==> src/rtl/silife_pkg.sv <==
// Shared types and width helpers for the silife readout/statistics blocks.
package silife_pkg;

  typedef enum logic {
    ST_IDLE = 1'b0,
    ST_SEND = 1'b1
  } state_t;

  // Row-index width; a single-row grid still needs one bit.
  function automatic int idx_w(input int height);
    return (height > 1) ? $clog2(height) : 1;
  endfunction

  // Population-count width large enough to hold an all-live grid.
  function automatic int cnt_w(input int width, input int height);
    return $clog2(width * height + 1);
  endfunction

endpackage

==> src/rtl/silife_popcount.sv <==
// Combinational population count of one row of cells.
module silife_popcount #(
  parameter int WIDTH = 8
) (
  input  logic [WIDTH-1:0]         bits,
  output logic [$clog2(WIDTH+1)-1:0] count
);

  localparam int PW = $clog2(WIDTH + 1);

  // Sum the live bits of the row.
  always_comb begin
    count = '0;
    for (int i = 0; i < WIDTH; i++) begin
      count = count + PW'(bits[i]);
    end
  end

endmodule

==> src/rtl/silife_grid_reader.sv <==
// Captures the cell matrix in one cycle and streams it out row by row over
// a valid/ready handshake, accumulating the snapshot's live-cell total.
module silife_grid_reader
  import silife_pkg::*;
#(
  parameter int WIDTH  = 8,
  parameter int HEIGHT = 8
) (
  input  logic                                clk,
  input  logic                                reset,
  input  logic                                start,
  input  logic [WIDTH*HEIGHT-1:0]             cells,
  output logic                                busy,
  output logic [WIDTH-1:0]                    row_data,
  output logic [$clog2(HEIGHT)-1:0]           row_index,
  output logic                                row_last,
  output logic                                row_valid,
  input  logic                                row_ready,
  output logic                                done,
  output logic [$clog2(WIDTH*HEIGHT+1)-1:0]   live_count
);

  localparam int IW = idx_w(HEIGHT);
  localparam int CW = cnt_w(WIDTH, HEIGHT);
  localparam int PW = $clog2(WIDTH + 1);

  state_t                    state;
  state_t                    state_nx;
  logic [WIDTH*HEIGHT-1:0]   snap;
  logic [IW-1:0]             row_ptr;
  logic [CW-1:0]             acc;
  logic [CW-1:0]             acc_nx;
  logic [PW-1:0]             row_pop;
  logic                      at_last;
  logic                      xfer;

  assign at_last = (row_ptr == IW'(HEIGHT - 1));
  assign xfer    = (state == ST_SEND) && row_ready;
  assign acc_nx  = acc + CW'(row_pop);

  silife_popcount #(
    .WIDTH (WIDTH)
  ) u_popcount (
    .bits  (row_data),
    .count (row_pop)
  );

  // State register.
  always_ff @(posedge clk) begin
    if (reset) state <= ST_IDLE;
    else       state <= state_nx;
  end

  // Next-state logic and output decode from registered state only.
  always_comb begin
    state_nx  = state;
    busy      = 1'b0;
    row_valid = 1'b0;
    row_data  = '0;
    row_index = '0;
    row_last  = 1'b0;
    case (state)
      ST_IDLE: begin
        if (start) state_nx = ST_SEND;
      end
      ST_SEND: begin
        busy      = 1'b1;
        row_valid = 1'b1;
        row_data  = snap[int'(row_ptr)*WIDTH +: WIDTH];
        row_index = row_ptr;
        row_last  = at_last;
        if (row_ready && at_last) state_nx = ST_IDLE;
      end
      default: state_nx = ST_IDLE;
    endcase
  end

  // Snapshot capture, row pointer advance, accumulation and completion pulse.
  always_ff @(posedge clk) begin
    if (reset) begin
      snap       <= '0;
      row_ptr    <= '0;
      acc        <= '0;
      live_count <= '0;
      done       <= 1'b0;
    end else begin
      done <= 1'b0;
      if (state == ST_IDLE && start) begin
        snap    <= cells;
        row_ptr <= '0;
        acc     <= '0;
      end else if (xfer) begin
        acc <= acc_nx;
        if (at_last) begin
          live_count <= acc_nx;
          done       <= 1'b1;
        end else begin
          row_ptr <= row_ptr + IW'(1);
        end
      end
    end
  end

endmodule

==> config.mk <==
export PLATFORM = asap7
export DESIGN_NAME = silife_grid_reader
export DESIGN_NICKNAME = d
export VERILOG_FILES = /design/src/rtl/silife_pkg.sv /design/src/rtl/silife_popcount.sv /design/src/rtl/silife_grid_reader.sv
export SDC_FILE = /design/constraint.sdc
export NUM_CORES = 1
export LEC_CHECK = 0
export BUFFER_PORTS_ARGS = -buffer_cell BUFx2_ASAP7_75t_R
export CAP_MARGIN = 20
export CORE_UTILIZATION = 30
export CORNER = TC
export CTS_CLUSTER_DIAMETER = 5
export DETAILED_ROUTE_END_ITERATION = 6
export PLACE_DENSITY = 0.56
export SLEW_MARGIN = 20
export SYNTH_ARGS = -nofsm -noshare
export SYNTH_HDL_FRONTEND = slang
export SYNTH_SLANG_ARGS = --single-unit
==> constraint.sdc <==
# times in ps, capacitances in fF
create_clock -name clk -period 980 [get_ports clk]
set_clock_uncertainty 5 [all_clocks]
set_input_delay 98 -clock clk [delete_from_list [all_inputs] [get_ports clk]]
set_output_delay 98 -clock clk [all_outputs]
set_load 0.5 [all_outputs]
==> asap7_excerpts/config.mk <==
# Some lines of asap7/config.mk
# The design's config.mk overrides what is set with ?=.
export DONT_USE_CELLS          = *x1p*_ASAP7* *xp*_ASAP7*
export DONT_USE_CELLS          += SDF* ICG*
export IO_PLACER_H             ?= M4
export IO_PLACER_V             ?= M5
export PLACE_DENSITY ?= 0.60
export MIN_ROUTING_LAYER       ?= M2
export MIN_CLK_ROUTING_LAYER   ?= M4
export MAX_ROUTING_LAYER       ?= M7
==> asap7_excerpts/tech.lef <==
# Some lines of asap7/lef/asap7_tech_1x_201209.lef
LAYER M2
  TYPE ROUTING ;
  DIRECTION HORIZONTAL ;
  WIDTH 0.018 ;
  PITCH 0.045 0.036 ;
END M2
LAYER M3
  TYPE ROUTING ;
  DIRECTION VERTICAL ;
  PITCH 0.036 ;
  WIDTH 0.018 ;
END M3
LAYER M4
  TYPE ROUTING ;
  DIRECTION HORIZONTAL ;
  PITCH 0.048 ;
  WIDTH 0.024 ;
END M4
LAYER M5
  TYPE ROUTING ;
  DIRECTION VERTICAL ;
  PITCH 0.048 ;
  WIDTH 0.024 ;
END M5
LAYER M6
  TYPE ROUTING ;
  DIRECTION HORIZONTAL ;
  PITCH 0.064 ;
  WIDTH 0.032 ;
END M6
LAYER M7
  TYPE ROUTING ;
  DIRECTION VERTICAL ;
  PITCH 0.064 ;
  WIDTH 0.032 ;
  TYPE ROUTING ;
  DIRECTION VERTICAL ;
END M7
# Some lines of asap7/lef/asap7sc7p5t_28_R_1x_220121a.lef
SITE asap7sc7p5t
  CLASS CORE ;
  SIZE 0.054 BY 0.270 ;
END asap7sc7p5t
==> asap7_excerpts/setRC.tcl <==
# Some lines of asap7/setRC.tcl
# Resistance in kohm and capacitance in fF, per um of wire. Final timing uses extracted values instead.
set_layer_rc -layer M2 -resistance 4.62311E-02 -capacitance 1.84542E-01
set_layer_rc -layer M3 -resistance 3.63251E-02 -capacitance 1.53955E-01
set_layer_rc -layer M4 -resistance 2.03083E-02 -capacitance 1.89434E-01
set_layer_rc -layer M5 -resistance 1.93005E-02 -capacitance 1.71593E-01
set_layer_rc -layer M6 -resistance 1.18619E-02 -capacitance 1.76146E-01
set_layer_rc -layer M7 -resistance 1.25311E-02 -capacitance 1.47030E-01
set_wire_rc -signal -resistance 3.23151E-02 -capacitance 1.73323E-01
set_wire_rc -clock -resistance 5.13971E-02 -capacitance 1.44549E-01
==> asap7_excerpts/cells.lib <==
/* Excerpt of the cell library that the flow read, with its values unchanged. It holds, for a
   selection of cell families, the type with the most instances after synthesis. Some cells of the
   worst setup path after synthesis are included. Delay tables are given for some arcs of that path,
   cut to the rows and columns near its slews and loads. Where several tables fit an arc's edges,
   the slowest sets its delay; tables that set no delay on this path are left out. Further tables
   are examples, with their first few index points only. Units and nominal conditions, the same in
   each file, are given once. Other cells, attributes and tables are omitted. */
/* asap7/lib/NLDM/asap7sc7p5t_AO_RVT_TT_nldm_211120.lib.gz */
library (asap7sc7p5t_AO_RVT_TT_nldm_211120) {
  delay_model : table_lookup;
  capacitive_load_unit (1,ff);
  leakage_power_unit : "1pW";
  time_unit : "1ps";
  voltage_unit : "1V";
  nom_temperature : 25;
  nom_voltage : 0.7;
  operating_conditions (PVT_0P7V_25C) {
    process : 1;
    temperature : 25;
    voltage : 0.7;
  }
  lu_table_template (delay_template_7x7_x1) {
    variable_1 : input_net_transition;
    variable_2 : total_output_net_capacitance;
  }
  cell (AO21x1_ASAP7_75t_R) {
    area : 0.08748;
    pin (Y) {
      direction : output;
      function : "(A1 * A2) + (B)";
      timing () {
        related_pin : "A1";
        timing_sense : positive_unate;
        timing_type : combinational;
        cell_fall (delay_template_7x7_x1) {
          index_1 ("10, 20");
          index_2 ("0.72, 1.44");
          values ( \
            "21.1685, 24.2102", \
            "24.4273, 27.4572" \
          );
        }
      }
    }
    pin (A1) {
      direction : input;
      capacitance : 0.556025;
    }
    pin (A2) {
      direction : input;
      capacitance : 0.57002;
    }
    pin (B) {
      direction : input;
      capacitance : 0.570737;
    }
  }
}
/* asap7/lib/NLDM/asap7sc7p5t_INVBUF_RVT_TT_nldm_220122.lib.gz */
library (asap7sc7p5t_INVBUF_RVT_TT_nldm_211120) {
  lu_table_template (delay_template_7x7_x1) {
    variable_1 : input_net_transition;
    variable_2 : total_output_net_capacitance;
  }
  cell (BUFx12f_ASAP7_75t_R) {
    area : 0.26244;
    pin (Y) {
      direction : output;
      function : "A";
      timing () {
        related_pin : "A";
        timing_sense : positive_unate;
        timing_type : combinational;
        cell_fall (delay_template_7x7_x1) {
          index_1 ("5, 10, 20, 40");
          index_2 ("5.76, 11.52");
          values ( \
            "16.2531, 18.6136", \
            "18.1214, 20.4883", \
            "21.6225, 23.9807", \
            "27.5888, 30.0249" \
          );
        }
      }
    }
    pin (A) {
      direction : input;
      capacitance : 2.34288;
    }
  }
  cell (BUFx2_ASAP7_75t_R) {
    area : 0.0729;
    leakage_power () {
      value : 136.426;
    }
    pin (Y) {
      direction : output;
      function : "A";
    }
    pin (A) {
      direction : input;
      capacitance : 0.534279;
    }
  }
  cell (INVx1_ASAP7_75t_R) {
    area : 0.04374;
    leakage_power () {
      value : 51.1588;
    }
    pin (Y) {
      direction : output;
      function : "!A";
    }
    pin (A) {
      direction : input;
      capacitance : 0.619928;
    }
  }
}
/* asap7/lib/NLDM/asap7sc7p5t_OA_RVT_TT_nldm_211120.lib.gz */
library (asap7sc7p5t_OA_RVT_TT_nldm_211120) {
  lu_table_template (delay_template_7x7_x1) {
    variable_1 : input_net_transition;
    variable_2 : total_output_net_capacitance;
  }
  cell (OA211x2_ASAP7_75t_R) {
    area : 0.11664;
    leakage_power () {
      value : 158.446;
    }
    pin (Y) {
      direction : output;
      function : "(A1 * B * C) + (A2 * B * C)";
      timing () {
        related_pin : "C";
        timing_sense : positive_unate;
        timing_type : combinational;
        when : "(A1 * A2 * B)";
        cell_fall (delay_template_7x7_x1) {
          index_1 ("20, 40, 80");
          index_2 ("1.44, 2.88");
          values ( \
            "42.104, 46.1781", \
            "49.774, 53.8421", \
            "64.0913, 68.2256" \
          );
        }
      }
    }
    pin (A1) {
      direction : input;
      capacitance : 0.488092;
    }
    pin (A2) {
      direction : input;
      capacitance : 0.516908;
    }
    pin (B) {
      direction : input;
      capacitance : 0.393812;
    }
    pin (C) {
      direction : input;
      capacitance : 0.404454;
    }
  }
}
/* asap7/lib/NLDM/asap7sc7p5t_SEQ_RVT_TT_nldm_220123.lib */
library (asap7sc7p5t_SEQ_RVT_TT_nldm_220123) {
  power_lut_template (passive_power_template_7x1) {
    variable_1 : input_transition_time;
  }
  cell (DFFHQNx1_ASAP7_75t_R) {
    area : 0.2916;
    leakage_power () {
      value : 229.737;
    }
    pin (QN) {
      direction : output;
      function : "IQN";
    }
    pin (CLK) {
      direction : input;
      capacitance : 0.474736;
      internal_power () {
        when : "(!D * !QN)";
        fall_power (passive_power_template_7x1) {
          index_1 ("5, 10");
          values ( \
            "0.573837, 0.570405" \
          );
        }
      }
    }
    pin (D) {
      direction : input;
      capacitance : 0.558822;
    }
    ff (IQN,IQNN) {
      clocked_on : "CLK";
      next_state : "!D";
    }
  }
}
/* asap7/lib/NLDM/asap7sc7p5t_SIMPLE_RVT_TT_nldm_211120.lib.gz */
library (asap7sc7p5t_SIMPLE_RVT_TT_nldm_211120) {
  lu_table_template (delay_template_7x7_x1) {
    variable_1 : input_net_transition;
    variable_2 : total_output_net_capacitance;
  }
  cell (NAND2x1_ASAP7_75t_R) {
    area : 0.08748;
    leakage_power () {
      value : 91.2355;
    }
    pin (Y) {
      direction : output;
      function : "(!A) + (!B)";
    }
    pin (A) {
      direction : input;
      capacitance : 0.990183;
    }
    pin (B) {
      direction : input;
      capacitance : 0.990331;
    }
  }
  cell (OR2x2_ASAP7_75t_R) {
    area : 0.08748;
    pin (Y) {
      direction : output;
      function : "(A) + (B)";
      timing () {
        related_pin : "B";
        timing_sense : positive_unate;
        timing_type : combinational;
        cell_rise (delay_template_7x7_x1) {
          index_1 ("80, 160, 320");
          index_2 ("1.44, 2.88, 5.76");
          values ( \
            "36.1369, 39.7059, 45.89", \
            "46.4171, 50.254, 56.6471", \
            "60.1183, 64.5641, 71.2658" \
          );
        }
      }
    }
    pin (A) {
      direction : input;
      capacitance : 0.506717;
    }
    pin (B) {
      direction : input;
      capacitance : 0.520764;
    }
  }
  cell (XNOR2x2_ASAP7_75t_R) {
    area : 0.16038;
    pin (Y) {
      direction : output;
      function : "(A * B) + (!A * !B)";
      timing () {
        related_pin : "B";
        timing_sense : negative_unate;
        timing_type : combinational;
        when : "!A";
        cell_fall (delay_template_7x7_x1) {
          index_1 ("20, 40, 80");
          index_2 ("1.44, 2.88, 5.76");
          values ( \
            "38.2382, 41.883, 47.8217", \
            "42.1618, 45.8018, 51.7357", \
            "47.7911, 51.4048, 57.3205" \
          );
        }
      }
    }
    pin (A) {
      direction : input;
      capacitance : 0.972655;
    }
    pin (B) {
      direction : input;
      capacitance : 0.940348;
    }
  }
}
## The excerpt's cells in the synthesized netlist

Instances and area:

| library cell | count | total area (µm²) |
|---|---|---|
| NAND2x1 | 91 | 7.961 |
| OA211x2 | 87 | 10.148 |
| DFFHQNx1 | 83 | 24.203 |
| INVx1 | 40 | 1.750 |
| BUFx2 | 34 | 2.479 |
| AO21x1 | 13 | 1.137 |
| XNOR2x2 | 7 | 1.123 |
| OR2x2 | 5 | 0.437 |
| BUFx12f | 4 | 1.050 |
| types not in the excerpt (27) | 133 | 17.394 |
| total | 497 | 67.680 |

## Slew, load and delay along the worst setup path after synthesis

OpenSTA, ideal clock, no wires.

| launch | value |
|---|---|
| path kind | register -> register |
| clock arrival at the launching flip-flop | 0.0 ps |

Arc by arc:

| library cell | timing arc | transitions | input slew (ps) | load capacitance (fF) | cell delay (ps) | arrival at the output (ps) |
|---|---|---|---|---|---|---|
| DFFHQNx1 | CLK to QN | rise to fall | 0.0 | 2.34 | 54.1 | 54.1 |
| BUFx12f | A to Y | fall to fall | 31.2 | 10.51 | 27.0 | 81.1 |
| BUFx12f | A to Y | fall to fall | 12.2 | 8.41 | 20.0 | 101.0 |
| AND2x4 | A to Y | fall to fall | 10.3 | 0.82 | 18.9 | 120.0 |
| AO211x2 | B to Y | fall to fall | 6.8 | 2.41 | 26.4 | 146.4 |
| AO21x1 | A1 to Y | fall to fall | 14.3 | 1.11 | 24.2 | 170.6 |
| AOI21x1 | A1 to Y | fall to rise | 13.1 | 1.44 | 14.7 | 185.4 |
| XNOR2x2 | B to Y | rise to fall | 26.2 | 1.49 | 39.6 | 225.0 |
| FAx1 | CI to CON | fall to rise | 12.2 | 3.13 | 40.0 | 264.9 |
| FAx1 | CON to SN | rise to fall | 73.9 | 1.49 | 29.8 | 294.7 |
| FAx1 | CI to CON | fall to rise | 41.2 | 4.04 | 56.5 | 351.3 |
| FAx1 | CON to SN | rise to fall | 90.1 | 0.62 | 23.7 | 375.0 |
| INVx1 | A to Y | fall to rise | 31.7 | 1.49 | 18.7 | 393.7 |
| FAx1 | CI to CON | rise to fall | 21.5 | 4.69 | 42.6 | 436.3 |
| FAx1 | CON to SN | fall to rise | 70.8 | 3.15 | 47.7 | 484.0 |
| OR2x2 | B to Y | rise to rise | 96.0 | 0.53 | 35.9 | 519.9 |
| BUFx2 | A to Y | rise to rise | 10.5 | 2.45 | 21.4 | 541.3 |
| FAx1 | CI to CON | rise to fall | 14.9 | 4.73 | 40.7 | 582.0 |
| OA211x2 | C to Y | fall to fall | 72.3 | 0.59 | 58.9 | 640.9 |
| OR4x1 | A to Y | fall to fall | 13.8 | 1.20 | 36.2 | 677.0 |
| BUFx6f | A to Y | fall to fall | 17.5 | 6.41 | 23.0 | 700.1 |
| NAND3x1 | C to Y | fall to rise | 12.1 | 0.42 | 15.5 | 715.5 |
| AO32x1 | A2 to Y | rise to rise | 16.9 | 0.56 | 24.6 | 740.1 |

| end of the path | value |
|---|---|
| data arrival time | 740.1 ps |
| required time | 954.5 ps |
| setup slack | 214.4 ps |

==> reports/qor.yml <==
setup_path:
  crit_path_start: "row_ptr[0]"
  setup.worst_path.start_class: "flop"
  path_cells: "BUFx3 -> INVx1 -> AO211x2 -> AO21x1 -> AOI21x1 -> XNOR2x2 -> FAx1 -> FAx1 -> INVx1 -> FAx1 -> OR2x2 -> FAx1 -> OA211x2 -> OR4x1 -> NAND3x1 -> AO32x1"
  r2r-start: "row_ptr[0]"
  critPathKind: "reg -> reg"
  setup.reg_to_reg.worst_slack_ps: 105
  cp_num_buf_inv: 3
  cp_data_arrival_time_ps: 923
  critical_path.slowest_cell: "FAx1"
  r2r_end: "live_count[6]"
  crit_path_max_fanout: 22
  r2r_cells: 16
  crit_required_ps: 1028
  cp-end-kind: "flop"
  critical-path-top-delay-family: "adder cells"
  crit_path_max_incr_delay_ps: 99
  cpMostUsedCell: "FAx1"
placement:
  dp_slack_ps: 108
  gp_congestion: 0.552
  place_inst: 660
  hpwl_um: 1080
  portBuffers: 89
power:
  power_uw: 236
  pwr-share-comb: 0.173
  p_clk_frac: 0.345
  p_switching_uw: 62.1
  p_sw_frac: 0.264
  p_seq_frac: 0.482
  leakage_uw: 0.0657
  peakVddDrop_mv: 0.831
  powerDensity_mw_per_mm2: 3090
  p_int_uw: 173
synthesis:
  yosysSeqAreaShare: 0.358
  yosys_most_used_dff: "DFFHQNx1"
  ys_warn_count: 1
  synthMostInstantiatedCell: "NAND2x1"
  yosys-top-cells-count: "NAND2x1, OA211x2, DFFHQNx1"
  ys_seq_elements: 83
  syn_area_um2: 67.7
  synth_nets: 569
  synth_xor_area_frac: 0.0215
  syn_inst: 497
  synthAdderAreaFrac: 0.0159
  synth_async_sr_flop_share: 0
  yosysTopAreaCellShare: 0.358
  yosysTopAreaCell: "DFFHQNx1"
  synth.avg_cell_area_um2: 0.136
  synth_area_leaders: "DFFHQNx1, OA211x2, NAND2x1, AO211x2, BUFx2"
  synth_comb_area_leader: "compound AO/OA/AOI/OAI gates"
  ys_types: 36
  synth_simple_gate_area_frac: 0.221
  synth_compound_area_frac: 0.298
global_routing:
  grt_pass1_wl_um: 2220
  grt_overflow: 0
  grt_max_degree: 79
  grt.total_usage: 0.0609
  grt_pass1_vias: 4435
floorplan:
  placementRows: 55
  io_pins: 90
  core_um2: 222
  die_w_um: 17.0
  die_height_um: 17.0
  design.die.area_um2: 290
  initial_utilization: 0.305
flow_run:
  drv_cap: 0
cts:
  cts_hold_buf: 0
  cts_tree: "done"
  cts_setup_buffers: 0
  ctsResizeCount: 0
  numCtsBuffers: 9
  path_clk_slew_ps: 27
  cts_root_buf: "BUFx4"
  clk_latency_ps: 67
  cts_sinks: 83
  h-tree-depth: 3
  clockBufferDepth: 2
sta:
  finalSetupViolations: 0
  hold_viol: 0
  worst-slew-pin-transition_ps: 232
  fin_tns_setup_ps: 0
  setup_ws_ps: 105
  finalCritPeriodShare: 0.892
  fin_crit_ps: 875
  slew_violations: 0
  fmaxAchievable_mhz: 1140
  rsz0062_at_grt: "false"
  max_slew_margin: 0.275
outcome:
  outcome: "finished, final reports clean"
routing:
  detail-route-antenna-nets: 0
  num_vias: 4689
  dr_wl_m4_um: 125
  wl_m2_um: 609
  drt-initial-drc-count: 171
  post_drt_via_cell_ratio: 6.94
  wl_per_cell_um: 2.12
  drc: 0
  drt_wl_total_um: 1430
  m3_length_um: 648
  first_pass_iters: 4
final_layout:
  final_util: 0.343
  final_nets: 633
  drive_gt1_frac: 0.475
  antenna_cells: 0
  area_growth_pct: 12.6
  fin_cells: 676
hold_path:
  min_from: "start"
  holdCritPathClass: "in -> reg"
  whs_path_depth: 2
  holdPathEnd: "state"
[stage by stage]
stage,instance area (µm²),hold slack (ps)
after floorplan,67.7,57.9
after global placement,73.9,59.2
after detailed placement,73.9,59.4
after CTS,76.2,46.1
after global routing,76.2,44.3
final,76.2,50.0
[area by class of cell]
cell class                      count  area, µm²
Clock buffer                       14       2.14
Clock inverter                      2      0.219
Fill cell                        1052        146
Inverter                           41       1.88
Multi-Input combinational cell    332       37.6
Sequential cell                    83       24.2
Tap cell                          110       3.21
Timing Repair Buffer               94       6.93
[flip-flops by register name, indices dropped and copies added (netlist names)]
signal	flops
snap	64
acc	7
live_count	7
row_ptr	3
done	1
state	1
[power by group through the flow]
| stage | Sequential [µW] | Clock, µW | Combinational [µW] |
|---|---|---|---|
| after global routing | 114 | 85.6 | 43.2 |
| after detailed placement | 118 | 0 | 40.8 |
| after global placement | 118 | 0 | 40.6 |
| after CTS | 114 | 82.6 | 40.9 |
| after floorplan | 116 | 0 | 33.4 |
| final | 114 | 81.2 | 40.7 |
[worst reg2reg max path, delay by kind of cell (launching register included)]
kind	cells	stage delay [ps]
xor+xnor	1	35
flops	1	52
compound gates	5	185
fa+ha+maj	4	313
simple gates	3	133
buf+inv	3	139
[cells in the final DEF (no fill, tap or decap), types with 3 or more instances in the layout]
cell type | Yosys | final
NAND2x1 | 91 | 91
BUFx2 | 34 | 89
OA211x2 | 87 | 87
DFFHQNx1 | 83 | 82
INVx1 | 40 | 39
AND2x2 | 19 | 19
AO211x2 | 18 | 18
AND3x1 | 15 | 15
AO21x1 | 13 | 13
OR3x1 | 13 | 13
NOR2x1 | 9 | 9
BUFx4 | 0 | 9
AND2x4 | 7 | 7
XNOR2x2 | 7 | 7
OA21x2 | 7 | 7
OR2x2 | 5 | 5
AOI21x1 | 5 | 5
AO22x1 | 5 | 5
BUFx3 | 0 | 5
AOI22x1 | 4 | 4
FAx1 | 4 | 4
AO32x1 | 3 | 3
AO221x1 | 3 | 3
BUFx4f | 0 | 3
[worst max-delay path by stage]
stage	endpoint	slack [ps]	cells past startpoint
final	live_count[6]	105	16
after global routing	live_count[6]	69	15
after CTS	live_count[6]	107	16
after detailed placement	live_count[6]	108	16
after global placement	live_count[6]	132	15
after floorplan	live_count[6]	214	19
[cells by family after synthesis]
group           Yosys count
fa+ha+maj                 6
compound gates          153
flops                    83
xor+xnor                  9
simple gates            164
buf+inv                  82
[per-layer routing]
| layer | global-route usage | up-vias | share of wire |
|---|---|---|---|
| M1 | - | 1858 | - |
| M2 | 0.144 | 2551 | 0.42 |
| M3 | 0.114 | 226 | 0.45 |
| M4 | 0.0210 | 52 | 0.087 |
| M5 | 0.0204 | 2 | 0.035 |
| M6 | 0 | 0 | 0 |
| M7 | 0 | - | 0 |
(Power assumes the default switching activity.)
